[config.mk]
export PLATFORM = ihp-sg13g2
export DESIGN_NAME = mcu_debug_responder
export DESIGN_NICKNAME = d
export VERILOG_FILES = /design/src/rtl/mcu_debug_responder.sv
export SDC_FILE = /design/constraint.sdc
export NUM_CORES = 1
export LEC_CHECK = 0
export BUFFER_PORTS_ARGS = -buffer_cell sg13g2_buf_2
export CAP_MARGIN = 20
export CORE_UTILIZATION = 45
export CTS_CLUSTER_SIZE = 5
export DETAILED_ROUTE_END_ITERATION = 8
export GPL_TIMING_DRIVEN = 1
export PLACE_DENSITY = 0.79
export SKIP_LAST_GASP = 1
export SLEW_MARGIN = 20
export SYNTH_ARGS = -nofsm -noshare
export SYNTH_HDL_FRONTEND = slang
export SYNTH_SLANG_ARGS = --single-unit
[constraint.sdc]
create_clock -name clk -period 2.23 [get_ports clk]
set_input_delay 0.446 -clock clk [delete_from_list [all_inputs] [get_ports clk]]
set_output_delay 0.446 -clock clk [all_outputs]
set_load 0.05 [all_outputs]
[src/rtl/mcu_debug_responder.sv]
// MCU-side endpoint of the UART debugger command interface.
// Services pause/resume/reset and memory/register-file debug accesses.
module mcu_debug_responder #(
    parameter int MEM_LAT    = 1,
    parameter int RST_CYCLES = 4
) (
    input  logic        clk,
    input  logic        rst_n,
    input  logic        pause,
    input  logic        resume,
    input  logic        reset,
    input  logic        mem_rd,
    input  logic        mem_wr,
    input  logic        rf_rd,
    input  logic        rf_wr,
    input  logic        mem_rw_byte,
    input  logic [31:0] addr,
    input  logic [31:0] wdata,
    output logic        mcu_busy,
    output logic [31:0] rdata,
    output logic        err,
    output logic        paused,
    output logic        mcu_stall,
    output logic        mcu_reset,
    input  logic        cpu_idle,
    output logic [31:0] dbg_mem_addr,
    output logic [31:0] dbg_mem_wdata,
    output logic        dbg_mem_re,
    output logic        dbg_mem_we,
    output logic [1:0]  dbg_mem_size,
    input  logic [31:0] dbg_mem_rdata,
    output logic [4:0]  dbg_rf_addr,
    output logic [31:0] dbg_rf_wdata,
    output logic        dbg_rf_we,
    input  logic [31:0] dbg_rf_rdata
);

    typedef enum logic [3:0] {
        S_RUN, S_PAUSING, S_PAUSED, S_RESUMING, S_MEM_RD,
        S_MEM_WR, S_RF_RD, S_RF_WR, S_RESET, S_NOP
    } state_t;

    localparam logic [3:0] RST_CNT = 4'(RST_CYCLES - 1);
    localparam logic [3:0] MEM_CNT = 4'(MEM_LAT - 1);

    state_t      state;
    state_t      ret_state;
    logic [3:0]  cnt;
    logic [1:0]  lane;
    logic        byte_rd;
    logic        any_acc;
    logic [31:0] rd_sel;

    assign any_acc = mem_rd | mem_wr | rf_rd | rf_wr;

    // Byte reads return the addressed lane zero-extended; word reads pass through.
    always_comb begin
        rd_sel = dbg_mem_rdata;
        if (byte_rd)
            rd_sel = {24'h0, dbg_mem_rdata[{lane, 3'b000} +: 8]};
    end

    // Command FSM; every output is a register updated here.
    always_ff @(posedge clk) begin
        if (!rst_n) begin
            state         <= S_RUN;
            ret_state     <= S_RUN;
            cnt           <= 4'd0;
            lane          <= 2'd0;
            byte_rd       <= 1'b0;
            mcu_busy      <= 1'b0;
            rdata         <= 32'h0;
            err           <= 1'b0;
            paused        <= 1'b0;
            mcu_stall     <= 1'b0;
            mcu_reset     <= 1'b0;
            dbg_mem_addr  <= 32'h0;
            dbg_mem_wdata <= 32'h0;
            dbg_mem_re    <= 1'b0;
            dbg_mem_we    <= 1'b0;
            dbg_mem_size  <= 2'd0;
            dbg_rf_addr   <= 5'd0;
            dbg_rf_wdata  <= 32'h0;
            dbg_rf_we     <= 1'b0;
        end else begin
            unique case (state)
                S_RUN, S_PAUSED: begin
                    ret_state <= state;
                    if (reset) begin
                        state     <= S_RESET;
                        mcu_reset <= 1'b1;
                        cnt       <= RST_CNT;
                        mcu_busy  <= 1'b1;
                        err       <= 1'b0;
                    end else if (pause) begin
                        mcu_busy <= 1'b1;
                        err      <= 1'b0;
                        if (state == S_RUN) begin
                            state     <= S_PAUSING;
                            mcu_stall <= 1'b1;
                            // one cycle for the stall to reach the core
                            cnt       <= 4'd1;
                        end else begin
                            state <= S_NOP;
                        end
                    end else if (resume) begin
                        mcu_busy <= 1'b1;
                        err      <= 1'b0;
                        if (state == S_PAUSED) begin
                            state     <= S_RESUMING;
                            mcu_stall <= 1'b0;
                            cnt       <= 4'd1;
                        end else begin
                            state <= S_NOP;
                        end
                    end else if (any_acc) begin
                        mcu_busy <= 1'b1;
                        if (state == S_RUN) begin
                            state <= S_NOP;
                            err   <= 1'b1;
                        end else begin
                            err <= 1'b0;
                            if (mem_rd || mem_wr) begin
                                dbg_mem_addr <= mem_rw_byte ? addr
                                              : {addr[31:2], 2'b00};
                                dbg_mem_size <= mem_rw_byte ? 2'd0 : 2'd2;
                                lane         <= addr[1:0];
                                byte_rd      <= mem_rw_byte;
                            end
                            if (mem_rd) begin
                                state      <= S_MEM_RD;
                                dbg_mem_re <= 1'b1;
                                cnt        <= MEM_CNT;
                            end else if (mem_wr) begin
                                state         <= S_MEM_WR;
                                dbg_mem_we    <= 1'b1;
                                dbg_mem_wdata <= wdata;
                            end else if (rf_rd) begin
                                state       <= S_RF_RD;
                                dbg_rf_addr <= addr[4:0];
                            end else begin
                                state        <= S_RF_WR;
                                dbg_rf_addr  <= addr[4:0];
                                dbg_rf_wdata <= wdata;
                                dbg_rf_we    <= (addr[4:0] != 5'd0);
                            end
                        end
                    end
                end
                S_PAUSING: begin
                    if (cnt != 4'd0) begin
                        cnt <= cnt - 4'd1;
                    end else if (cpu_idle) begin
                        state    <= S_PAUSED;
                        paused   <= 1'b1;
                        mcu_busy <= 1'b0;
                    end
                end
                S_RESUMING: begin
                    if (cnt != 4'd0) begin
                        cnt <= cnt - 4'd1;
                    end else begin
                        state    <= S_RUN;
                        paused   <= 1'b0;
                        mcu_busy <= 1'b0;
                    end
                end
                S_MEM_RD: begin
                    if (cnt != 4'd0) begin
                        cnt <= cnt - 4'd1;
                    end else begin
                        rdata      <= rd_sel;
                        dbg_mem_re <= 1'b0;
                        state      <= S_PAUSED;
                        mcu_busy   <= 1'b0;
                    end
                end
                S_MEM_WR: begin
                    dbg_mem_we <= 1'b0;
                    state      <= S_PAUSED;
                    mcu_busy   <= 1'b0;
                end
                S_RF_RD: begin
                    rdata    <= dbg_rf_rdata;
                    state    <= S_PAUSED;
                    mcu_busy <= 1'b0;
                end
                S_RF_WR: begin
                    dbg_rf_we <= 1'b0;
                    state     <= S_PAUSED;
                    mcu_busy  <= 1'b0;
                end
                S_RESET: begin
                    if (cnt != 4'd0) begin
                        cnt <= cnt - 4'd1;
                    end else begin
                        mcu_reset <= 1'b0;
                        paused    <= 1'b0;
                        mcu_stall <= 1'b0;
                        state     <= S_RUN;
                        mcu_busy  <= 1'b0;
                    end
                end
                S_NOP: begin
                    state    <= ret_state;
                    mcu_busy <= 1'b0;
                end
                default: begin
                    state    <= S_RUN;
                    mcu_busy <= 1'b0;
                end
            endcase
        end
    end

endmodule

# Yosys cells after proc, flatten, opt, wreduce, memory -nomap -nowiden
# Cells that the tools add are included.
# word_totals
input_bits,139
regBits,158
# op_classes
shifts,1
n_bitwise,10
n_reduce_logical,32
muxes,78
n_addsub,1
n_eq_ne,35
# op_table
operator,count
$mux 4,20
$mux 32,2
$pmux 32 s2,1
$mux 1,42
$ne 2x2->1 const B,17
$reduce_and 8->1,4
$shiftx 32x6->8,1
$pmux 4 s6,1
$ne 5x5->1 const B,4
$reduce_and 9->1,2
$eq 4x3->1 const B,4
$reduce_and 7->1,2
$reduce_bool 2->1,7
$pmux 1 s2,6
$ne 3x3->1 const B,3
$eq 4x2->1 const B,2
$eq 4x4->1 const B,2
$mux 2,4
$pmux 4 s2,1
$reduce_and 4->1,2
$reduce_bool 4->1,2
$not 1->1,7
$reduce_and 6->1,1
$reduce_or 3->1,2
14 further kinds,18

# Logic depth before layout (Yosys ltp)
# Gate-level depths: netlist (run 1).
# logic_depth
ltp_word,10
depth_mapped,10
depth_no_buf,5

# Least setup slack after synthesis (run 1)
# OpenSTA, ideal clock, no wires.
# synth_path
path_kind,input-to-reg
from,input pause
to,register dbg_rf_wdata[10]
t_arrival_ps,1362
path_stages,9
setup_ps,117
slack_ps,751
path_cell_list,buf_4 > nor3_2 > and2_1 > buf_8 > nand4_1 > buf_4 > buf_16 > mux2_1 > and2_1
# synth_via
elab_chain_cells,2
# synth_rtl
item,line,rtl
start: declaration,9,"input logic pause,"
$not 1->1 (no source line),n/a,
$reduce_and 9->1 (no source line),n/a,
end signal: assignment,144,dbg_rf_wdata <= wdata;
end: declaration,33,"output logic [31:0] dbg_rf_wdata,"
# Every way passes these cells.
# A chain may end at the register's enable or synchronous reset.

# Worst setup path after layout (run 1)
# layout_path
from,register state[0]
to,register dbg_mem_wdata[14]
# layout_via
elab_chain_cells,3
word_cells_on_any_way,5
classes_between,eq/ne: 1; bitwise: 1; reduce/logical: 3
# layout_rtl
item,line,rtl
start: declaration,46,state_t state;
start signal: assignment,205,state <= ret_state;
$eq 4x2->1 / $logic_not 4->1 (equally long branches),"86, 118",
$reduce_or 2->1 / $not 1->1 (equally long branches),n/a,
$reduce_and 8->1 (no source line) *,n/a,
end signal: assignment,137,dbg_mem_wdata <= wdata;
end: declaration,27,"output logic [31:0] dbg_mem_wdata,"
# Mark *: on every way between the ends. The rest lies on a longest branch, timed or not.

==> flow_summary.json, run 1 <==
{
  "place_inst": 1238,
  "synth_top_area_share_pct": 52.30,
  "cts_tree": "done",
  "syn_inst": 792,
  "ys_seq_area_share_pct": 52.30,
  "cp.required_ns": 2.48,
  "synth_compound_area_share_pct": 8.796,
  "drc": 0,
  "viasPerCell": 5.260,
  "slew_headroom_pct": 84.39,
  "area_growth_pct": 33.88,
  "grt_start_max_net_pins": 17,
  "crit_type": "flip-flop to flip-flop",
  "htree_levels": 5,
  "grt_pass1_vias": 7313,
  "setup_viol": 0,
  "end_kind": "flip-flop",
  "synthDominantAreaCellType": "dfrbpq_1",
  "cts_buffer_depth": 3,
  "holdWs_ns": 0.2707,
  "coreArea_sq_um": 32060,
  "grt_use_total_pct": 9.469,
  "cap_violations": 0,
  "tap_cells": 0,
  "row_count": 47,
  "hold_class": "flip-flop to flip-flop",
  "critPathLaunchType": "flip-flop",
  "clkLatencyLatePin_ns": 0.37,
  "cts-root-buf": "buf_8",
  "dieArea_sq_um": 46560,
  "peakVddDrop_uv": 11390,
  "fmax_mhz": 578.2,
  "worst-slew-pin-transition_ns": 0.3913,
  "p_per_area_nw_per_um2": 423.9,
  "ant_nets": 0,
  "crit_path_max_fanout": 7,
  "regArea_sq_um": 7691,
  "period_needed_ns": 1.730,
  "yosysWarningCount": 1,
  "cts.clk_slew.worst_paths_ns": 0.03,
  "n_antenna_cell": 0,
  "cp.arrival_ns": 1.98,
  "clock_skew_ns": 0.004821,
  "num_vias": 6785,
  "final_area_sq_um": 19690,
  "finalCritPeriodShare_pct": 77.56,
  "drv_fanout": 1,
  "stdcell_count": 1290,
  "fin_util_pct": 61.40,
  "grt_pass1_wl_microns": 50420,
  "outcome": "complete, but fails checks",
  "place_congestion": 0.5590,
  "violations": "max-fanout violations",
  "cts_setup_buffers": 0,
  "synth_comb_area_leader": "simple AND/OR/NAND/NOR gates",
  "power.leakage_nw": 903.6,
  "cts_made_buffers": 49,
  "synth_area_leaders": "dfrbpq_1 (52%), mux2_1 (13%), and2_1 (6.7%)",
  "io_buffers": 280,
  "hold_buffers": 0,
  "synth.avg_cell_area_sq_um": 18.57,
  "drive_gt1_share_pct": 26.51,
  "antenna_found_initial": 0,
  "netlist_area_sq_um": 14710,
  "fill_cells": 1673,
  "start_util_pct": 45.86,
  "rsz0062_at_grt": "no",
  "tns_ns": 0,
  "finalHoldViolCount": 0,
  "die_w_microns": 215.8,
  "cts.sinks": 157,
  "drv_slew": 0,
  "multiInputGateArea_sq_um": 6122,
  "wire_per_inst_microns": 26.12,
  "gr-total-overflow": 0,
  "dp_hpwl_microns": 27770,
  "cts.repair.resized": 0,
  "first_iter_violations": 384,
  "ys_ff_latch": 157,
  "synthMuxAreaShare_pct": 12.83,
  "die_y_microns": 215.8,
  "yosys.area_share.simple_pct": 19.80,
  "dr.pass1.iters": 4,
  "yosys.area_share.xor_xnor_pct": 0.1974,
  "nets": 1428,
  "synth_cell_types": 35,
  "ios": 282,
  "wirelength_microns": 33700,
  "place_area_sq_um": 18170
}
==> where the power goes <==
part           switching (mW)  internal (mW)
Combinational           0.759          0.436
Sequential             0.0752           4.02
Clock                   0.927           2.13
Total                    1.76           6.58
==> worst paths after layout <==
kind / slack (ns) / to / from / depth (start not counted)
worst max-delay path: 0.50 / dbg_mem_wdata[14]$_SDFFE_PN0P_ / state[0]$_SDFFE_PN0P_ / 7
worst min-delay path: 0.27 / ret_state[3]$_SDFFE_PN0P_ / ret_state[3]$_SDFFE_PN0P_ / 1
worst max register to register: 0.50 / dbg_mem_wdata[14]$_SDFFE_PN0P_ / state[0]$_SDFFE_PN0P_ / 7
worst min register to register: 0.27 / ret_state[3]$_SDFFE_PN0P_ / ret_state[3]$_SDFFE_PN0P_ / 1
==> critical path, cell delays in order (launching register included) <==
cell and delay, ns:
dfrbpq_1 0.24, or3_1 0.28, nor3_2 0.13, nand4_1 0.32
buf_2 0.21, buf_1 0.17, mux2_1 0.17, and2_1 0.08
==> layer usage <==
layer / GRT usage, % / part of all wire [%] / vias up / wire (microns)
Metal1: - / - / 3660 / -
Metal2: 24.01 / 55 / 2998 / 18390
Metal5: 0 / 0 / - / 0
Metal4: 0.3608 / 3.2 / 0 / 1067
Metal3: 14.50 / 42 / 127 / 14240
==> cell type report <==
class	count	share of cell area (%)
flip-flops and latches	157	39.07
multi-input cells	549	31.09
repair buffers	359	15.88
clock buffers	49	7.640
tie cells	158	5.824
inverters	15	0.4147
clock inverters	3	0.08294
==> Yosys cell counts (all sizes together) <==
cell and n:
inv 15, or2 10, o21ai 32, nor3 12, mux2 104, a221oi 7, and2 108, nand2b 18
a22oi 4, nor2b 12, xor2 2, nor4 6, and3 4, or4 2, buf 69, nor2 20
a21o 29, nand2 73, and4 1, dfrbpq 157, nand4 7, tiehi 1, nand3 14, a21oi 54
or3 2, nand3b 28, tielo 1
==> kinds of logic after synthesis <==
| logic type | Yosys count |
|---|---|
| xor+xnor | 2 |
| simple gates | 317 |
| buf+inv | 84 |
| mux | 104 |
| compound gates | 126 |
| flops | 157 |
| other cells | 2 |
==> per-stage QoR <==
stage	worst slack [ns]	total power, mW
after global placement	0.4304	5.286
after floorplan	0.7509	5.023
after detailed placement	0.3939	5.305
final	0.5003	8.346
after CTS	0.4607	8.380
after global routing	0.3419	8.653
==> registers in the layout, indices dropped and copies added, names as in the netlist, 2 cells and up <==
name,cells
dbg_mem_addr,32
dbg_rf_wdata,32
state,4
dbg_mem_wdata,32
ret_state,4
dbg_rf_addr,5
cnt,4
lane,2
rdata,32
==> placed cells by master (no fill, tap or decap) <==
master	synthesis	layout
tiehi	1	157
and4_1	1	1
buf_2	9	287
nor2b_1	12	12
or2_1	10	10
nor4_1	5	5
nand3b_1	28	28
buf_8	7	33
nor3_2	3	3
dfrbpq_1	157	157
buf_1	43	72
nand2_1	73	73
nor4_2	1	1
and3_1	4	4
inv_1	15	18
a22oi_1	4	4
xor2_1	2	2
buf_16	3	16
a221oi_1	7	7
nand4_1	7	7
nand3_1	14	14
and2_1	108	108
mux2_1	104	104
or4_1	2	2
a21oi_1	54	54
or3_1	2	2
nor3_1	9	9
nor2_2	1	1
a21o_1	29	29
nor2_1	19	19
tielo	1	1
nand2b_2	1	1
o21ai_1	32	32
nand2b_1	17	17
(Power assumes the default switching activity.)
==> inputs of run 2 (changes only) <==
==> constraint.sdc (replaced) <==
create_clock -name clk -period 1.78 [get_ports clk]
set_input_delay 0.356 -clock clk [delete_from_list [all_inputs] [get_ports clk]]
set_output_delay 0.356 -clock clk [all_outputs]
set_load 0.05 [all_outputs]
==> run 2 against run 1 <==
Net effect:
- power rose by 26%
- core utilization rose by 0.14 points
- count of clock-buffer cells in the layout did not move
- global-route usage barely moved
- critical endpoint is now dbg_mem_addr[1]$_SDFFE_PN0P_
- design area rose by 0.23%
- critical path depth rose by 2
- the run still ends with max-fanout violations unresolved
- sequential share of layout area fell by 0.090 points
- clock skew barely moved
- via count rose by 1.8%
- routed wire length fell by 0.28%
- clock power rose by 25%
- combinational power rose by 27%
==> flow_summary.json, run 2 (synthesized netlist as in run 1, its figures left out) <==
{
  "drc": 0,
  "cp.arrival_ns": 1.76,
  "cts.clk_slew.worst_paths_ns": 0.03,
  "finalHoldViolCount": 0,
  "cts_tree": "done",
  "worst_path_max_delay_cell": "dfrbpq_1",
  "hold_buffers": 0,
  "ant_nets": 0,
  "fill_cells": 1643,
  "peakVddDrop_uv": 9586,
  "io_buffers": 280,
  "dieArea_sq_um": 46560,
  "tns_ns": 0,
  "cts-root-buf": "buf_8",
  "crit_path_max_fanout": 8,
  "seq_power_share_pct": 48.9,
  "rsz0062_at_grt": "no",
  "r2r_slack_ns": 0.25,
  "p_per_area_nw_per_um2": 531.4,
  "drv_slew": 0,
  "wirelength_microns": 33600,
  "power.leakage_nw": 905.2,
  "cts_made_buffers": 49,
  "power.switching_mw": 2.221,
  "cts_buffer_depth": 3,
  "num_vias": 6909,
  "final_common_cell": "buf_2",
  "drv_fanout": 1,
  "final_cell_mix": "buf_2 (288), dfrbpq_1 (157), tiehi (157)",
  "holdWs_ns": 0.1935,
  "finalCritPeriodShare_pct": 85.81,
  "clock_skew_ns": 0.004742,
  "violations": "max-fanout violations",
  "p_sw_share_pct": 21.18,
  "setup_viol": 0,
  "first_iter_violations": 353,
  "max_stage_delay_ns": 0.26,
  "start_util_pct": 45.86,
  "worst-slew-pin-transition_ns": 0.3812,
  "cts_setup_buffers": 0,
  "die_w_microns": 215.8,
  "grt_use_total_pct": 9.451,
  "tap_cells": 0,
  "ios": 282,
  "cts.sinks": 157,
  "clkPwrFrac_pct": 36.6,
  "cts.repair.resized": 0,
  "grt_pass1_vias": 7219,
  "place_congestion": 0.5520,
  "grt_pass1_wl_microns": 50280,
  "worstPathCellList": "buf_2 -> buf_2 -> nand4_1 -> buf_2 -> buf_1 -> buf_1 -> nor2_1 -> a21oi_1 -> nor2_1",
  "cap_violations": 0,
  "place_ws_ns": 0.1757,
  "row_count": 47,
  "slew_headroom_pct": 84.80,
  "multiInputGateArea_sq_um": 6122,
  "critPathLaunchType": "flip-flop",
  "end_kind": "flip-flop",
  "htree_levels": 5,
  "coreArea_sq_um": 32060,
  "dr.pass1.iters": 5,
  "comb_power_share_pct": 14.5,
  "die_y_microns": 215.8,
  "n_antenna_cell": 0,
  "p_int_mw": 8.265,
  "clkLatencyLatePin_ns": 0.37,
  "gr-total-overflow": 0,
  "viasPerCell": 5.335,
  "hold_class": "input port to flip-flop",
  "dp_hpwl_microns": 27340,
  "power_mw": 10.49,
  "drive_gt1_share_pct": 26.56,
  "wire_per_inst_microns": 25.95,
  "cp.required_ns": 2.02,
  "area_growth_pct": 34.19,
  "fin_ws_ns": 0.2526,
  "nets": 1433,
  "period_needed_ns": 1.527,
  "fmax_mhz": 654.7,
  "antenna_found_initial": 0,
  "outcome": "complete, but fails checks",
  "crit_type": "flip-flop to flip-flop",
  "regArea_sq_um": 7691,
  "grt_start_max_net_pins": 17,
  "path_common_cell": "buf_2"
}
run 2: changes by cell type in the layout (fill, tap and decap cells not counted), sizes merged:
cell / delta
buf: +5
run 2: per-stage QoR:
stage / instances / util, % / instance area, sq um
finish: 1295 / 61.54 / 19730
detailed placement: 1243 / 56.80 / 18210
CTS: 1295 / 61.54 / 19730
floorplan: 948 / - / 15840
global placement: 1243 / 56.80 / 18210
global route: 1295 / 61.54 / 19730
run 2: worst max-delay path, delay by kind of cell, from the launching register on:
family,cells,cell delay (ns)
AO/OA/AOI/OAI,1,0.06
buffers and inverters,5,0.79
flip-flops,1,0.26
AND/OR/NAND/NOR,3,0.28
run 2: path summary, 6_finish.rpt:
path                                  start                           end  cells past startpoint
setup / recovery      state[1]$_SDFFE_PN0P_  dbg_mem_addr[1]$_SDFFE_PN0P_                      9
hold / removal                      addr[4]   dbg_rf_addr[4]$_SDFFE_PN0P_                      3
setup reg to reg      state[1]$_SDFFE_PN0P_  dbg_mem_addr[1]$_SDFFE_PN0P_                      9
hold reg to reg   ret_state[3]$_SDFFE_PN0P_     ret_state[3]$_SDFFE_PN0P_                      1
run 2: layer usage:
layer / share of wire (%) / wire length [microns] / track usage, %
Metal2: 55 / 18400 / 24.42
Metal3: 42 / 14170 / 14.32
Metal4: 3.1 / 1036 / 0.09495
Metal5: 0 / 0 / 0
run 2: area by class of cell:
| cell class | instances | share of cell area [%] |
|---|---|---|
| timing repair buffer | 364 | 16.07 |
| sequential | 157 | 38.98 |
| multi-input combinational | 549 | 31.02 |
| inverter | 15 | 0.4138 |
| clock inverter | 3 | 0.08275 |
| tie | 158 | 5.811 |
| clock buffer | 49 | 7.622 |
run 2: power by group through the flow:
stage                     clock, mW  sequential [mW]  combinational [mW]
after detailed placement          0             5.17                1.49
after floorplan                   0             5.32               0.972
final                          3.84             5.13                1.52
after global routing           4.05             5.14                1.66
after global placement            0             5.16                1.48
after CTS                      3.90             5.13                1.50
==> inputs of run 3 (changes only) <==
--- a/config.mk
+++ b/config.mk
@@ -5,13 +5,15 @@
 export SDC_FILE = /design/constraint.sdc
 export NUM_CORES = 1
 export LEC_CHECK = 0
+export ABC_AREA = 1
 export BUFFER_PORTS_ARGS = -buffer_cell sg13g2_buf_2
 export CAP_MARGIN = 20
 export CORE_UTILIZATION = 45
 export CTS_CLUSTER_SIZE = 5
 export DETAILED_ROUTE_END_ITERATION = 8
 export GPL_TIMING_DRIVEN = 1
-export PLACE_DENSITY = 0.79
+export PLACE_DENSITY = 0.8
+export RECOVER_POWER = 50
 export SKIP_LAST_GASP = 1
 export SLEW_MARGIN = 20
 export SYNTH_ARGS = -nofsm -noshare
==> run 3 against run 2 <==
Net effect:
- the flow still finishes with violations (max-fanout violations)
- largest power group unchanged
- design area shrank 3.8%
- flip-flop and latch count is the same
- via count grew 8.5%
- clock power hardly changed
==> flow_summary.json, run 3 <==
{
  "viasPerCell": 5.262,
  "clock_skew_ns": 0.008061,
  "coreArea_sq_um": 30800,
  "top_layer_used": "Metal5",
  "cts.repair.resized": 0,
  "ys_seq_area_share_pct": 54.04,
  "nets": 1563,
  "cts_made_buffers": 49,
  "syn_inst": 907,
  "cts_tree": "done",
  "cp.arrival_ns": 1.82,
  "cp_top_family": "simple AND/OR/NAND/NOR gates",
  "yosysWarningCount": 1,
  "hold_buffers": 0,
  "grt_pass1_wl_microns": 52210,
  "power.leakage_nw": 839.4,
  "worst-slew-pin-transition_ns": 0.2754,
  "dieArea_sq_um": 45300,
  "yosysMostFrequentCell": "o21ai_1",
  "grt_start_max_net_pins": 17,
  "worstPathCellList": "nor2_2 -> nand2_2 -> nor2_1 -> nand2_2 -> nor2_2 -> buf_2 -> buf_2 -> o21ai_1 -> a21oi_1",
  "cts_buffer_depth": 3,
  "end_kind": "flip-flop",
  "outcome": "complete, but fails checks",
  "n_antenna_cell": 0,
  "drive_gt1_share_pct": 16.14,
  "ys_top_cells_by_count": "o21ai_1 (188), dfrbpq_1 (157), a21oi_1 (153), inv_1 (150), nand2_1 (68)",
  "rsz0062_at_grt": "no",
  "ant_nets": 0,
  "htree_levels": 5,
  "area_growth_pct": 33.40,
  "cap_violations": 0,
  "place_inst": 1373,
  "setup_viol": 0,
  "gr-total-overflow": 0,
  "row_count": 46,
  "final_cell_mix": "buf_1 (221), o21ai_1 (188), dfrbpq_1 (157), tiehi (157)",
  "ios": 282,
  "stdcell_count": 1425,
  "io_buffers": 280,
  "holdWs_ns": 0.1518,
  "wl_metal2_microns": 17410,
  "tns_ns": 0,
  "die_w_microns": 212.8,
  "grt_pass1_vias": 7728,
  "fill_cells": 1669,
  "critPathBufInv": 2,
  "dp_hpwl_microns": 28140,
  "clkLatencyLatePin_ns": 0.37,
  "grt_use_total_pct": 10.04,
  "netlist_area_sq_um": 14230,
  "fin_util_pct": 61.65,
  "p_per_area_nw_per_um2": 650.0,
  "finalHoldViolCount": 0,
  "start_util_pct": 46.21,
  "wl_metal3_microns": 16030,
  "wl_metal4_microns": 907,
  "slew_headroom_pct": 89.02,
  "multiInputGateArea_sq_um": 4808,
  "cts.sinks": 157,
  "drc": 0,
  "critPathLaunchType": "flip-flop",
  "final_common_cell": "buf_1",
  "synthDominantAreaCellType": "dfrbpq_1",
  "cts.clk_slew.worst_paths_ns": 0.03,
  "place_congestion": 0.6060,
  "max_stage_delay_ns": 0.21,
  "crit_path_max_fanout": 8,
  "synth_ff_type": "dfrbpq_1",
  "regArea_sq_um": 7691,
  "finalCritPeriodShare_pct": 89.19,
  "synth_area_leaders": "dfrbpq_1 (54%), o21ai_1 (12%), a21oi_1 (9.8%)",
  "drv_fanout": 1,
  "first_iter_violations": 370,
  "violations": "max-fanout violations",
  "synth_cell_types": 31,
  "power_mw": 12.34,
  "ys_ff_latch": 157,
  "dr.pass1.iters": 4,
  "drv_slew": 0,
  "wirelength_microns": 34370,
  "worst_path_max_delay_cell": "dfrbpq_1",
  "synth_top_area_share_pct": 54.04,
  "crit_type": "flip-flop to flip-flop",
  "wire_per_inst_microns": 24.12,
  "num_vias": 7498,
  "tap_cells": 0,
  "period_needed_ns": 1.588,
  "peakVddDrop_uv": 6587,
  "hold_class": "input port to flip-flop",
  "antenna_found_initial": 0,
  "r2r_slack_ns": 0.19,
  "fmax_mhz": 629.9,
  "cts-root-buf": "buf_8",
  "cts_setup_buffers": 0,
  "synth.avg_cell_area_sq_um": 15.69,
  "cp.required_ns": 2.02,
  "die_y_microns": 212.8
}
==> run 3: cell count changes after synthesis, sizes merged, moves of 10 or more <==
cell	previous run	this run
o21ai	32	188
inv	15	154
and2	108	0
a21oi	54	158
mux2	104	0
a21o	29	1
nand3b	28	2
nand2b	18	5
or2	10	0
==> run 3: kinds of logic (layout without fill, tap and decap cells) <==
family / Yosys count / after routing / share of synthesized area (%)
AND/OR/NAND/NOR: 176 / 176 / 10.73
AO/OA/AOI/OAI: 356 / 356 / 23.02
buffers and inverters: 215 / 577 / 12.00
other: 2 / 158 / 0.1020
flip-flops: 157 / 157 / 54.04
XOR/XNOR: 1 / 1 / 0.1020
==> run 3: final timing paths <==
kind,startpoint,end,depth (start not counted)
hold reg to reg,dbg_rf_wdata[25]$_SDFFE_PN0P_,dbg_rf_wdata[25]$_SDFFE_PN0P_,2
hold / removal,addr[25],dbg_mem_addr[25]$_SDFFE_PN0P_,3
setup reg to reg,state[3]$_SDFFE_PN0P_,dbg_mem_addr[3]$_SDFFE_PN0P_,9
setup / recovery,state[3]$_SDFFE_PN0P_,dbg_mem_addr[3]$_SDFFE_PN0P_,9
==> run 3: metal layers <==
| metal | track usage (%) | vias to the layer above |
|---|---|---|
| Metal1 | - | 3981 |
| Metal2 | 23.90 | 3359 |
| Metal3 | 16.74 | 155 |
| Metal4 | 0.2050 | 3 |
| Metal5 | 0 | - |
==> run 3: metrics by stage <==
step	setup WS (ns)	instance area (sq um)
4_1_cts	0.2223	19250
3_5_place_dp	0.1320	17730
5_1_grt	0.03343	18990
2_1_floorplan	0.5858	15360
3_3_place_gp	0.2145	17730
6_report	0.1924	18990
==> run 3: worst reg2reg max path: stages, from the launching register on <==
cell,delay (ns)
dfrbpq_1,0.21
nor2_2,0.12
nand2_2,0.17
nor2_1,0.20
nand2_2,0.13
nor2_2,0.16
buf_2,0.16
buf_2,0.13
o21ai_1,0.08
a21oi_1,0.08
==> run 3: power by group <==
| group | total, mW | internal (mW) | switching, mW |
|---|---|---|---|
| registers | 5.81 | 5.58 | 0.223 |
| logic | 2.69 | 0.729 | 1.96 |
| clock network | 3.85 | 2.67 | 1.18 |
| total | 12.3 | 8.98 | 3.36 |
==> run 3: final cells by class <==
| class | instances | share of cell area, % |
|---|---|---|
| flip-flops and latches | 157 | 40.51 |
| multi-input cells | 533 | 25.32 |
| repair buffers | 371 | 15.64 |
| clock buffers | 49 | 7.922 |
| tie cells | 158 | 6.040 |
| inverters | 154 | 4.472 |
| clock inverters | 3 | 0.08601 |
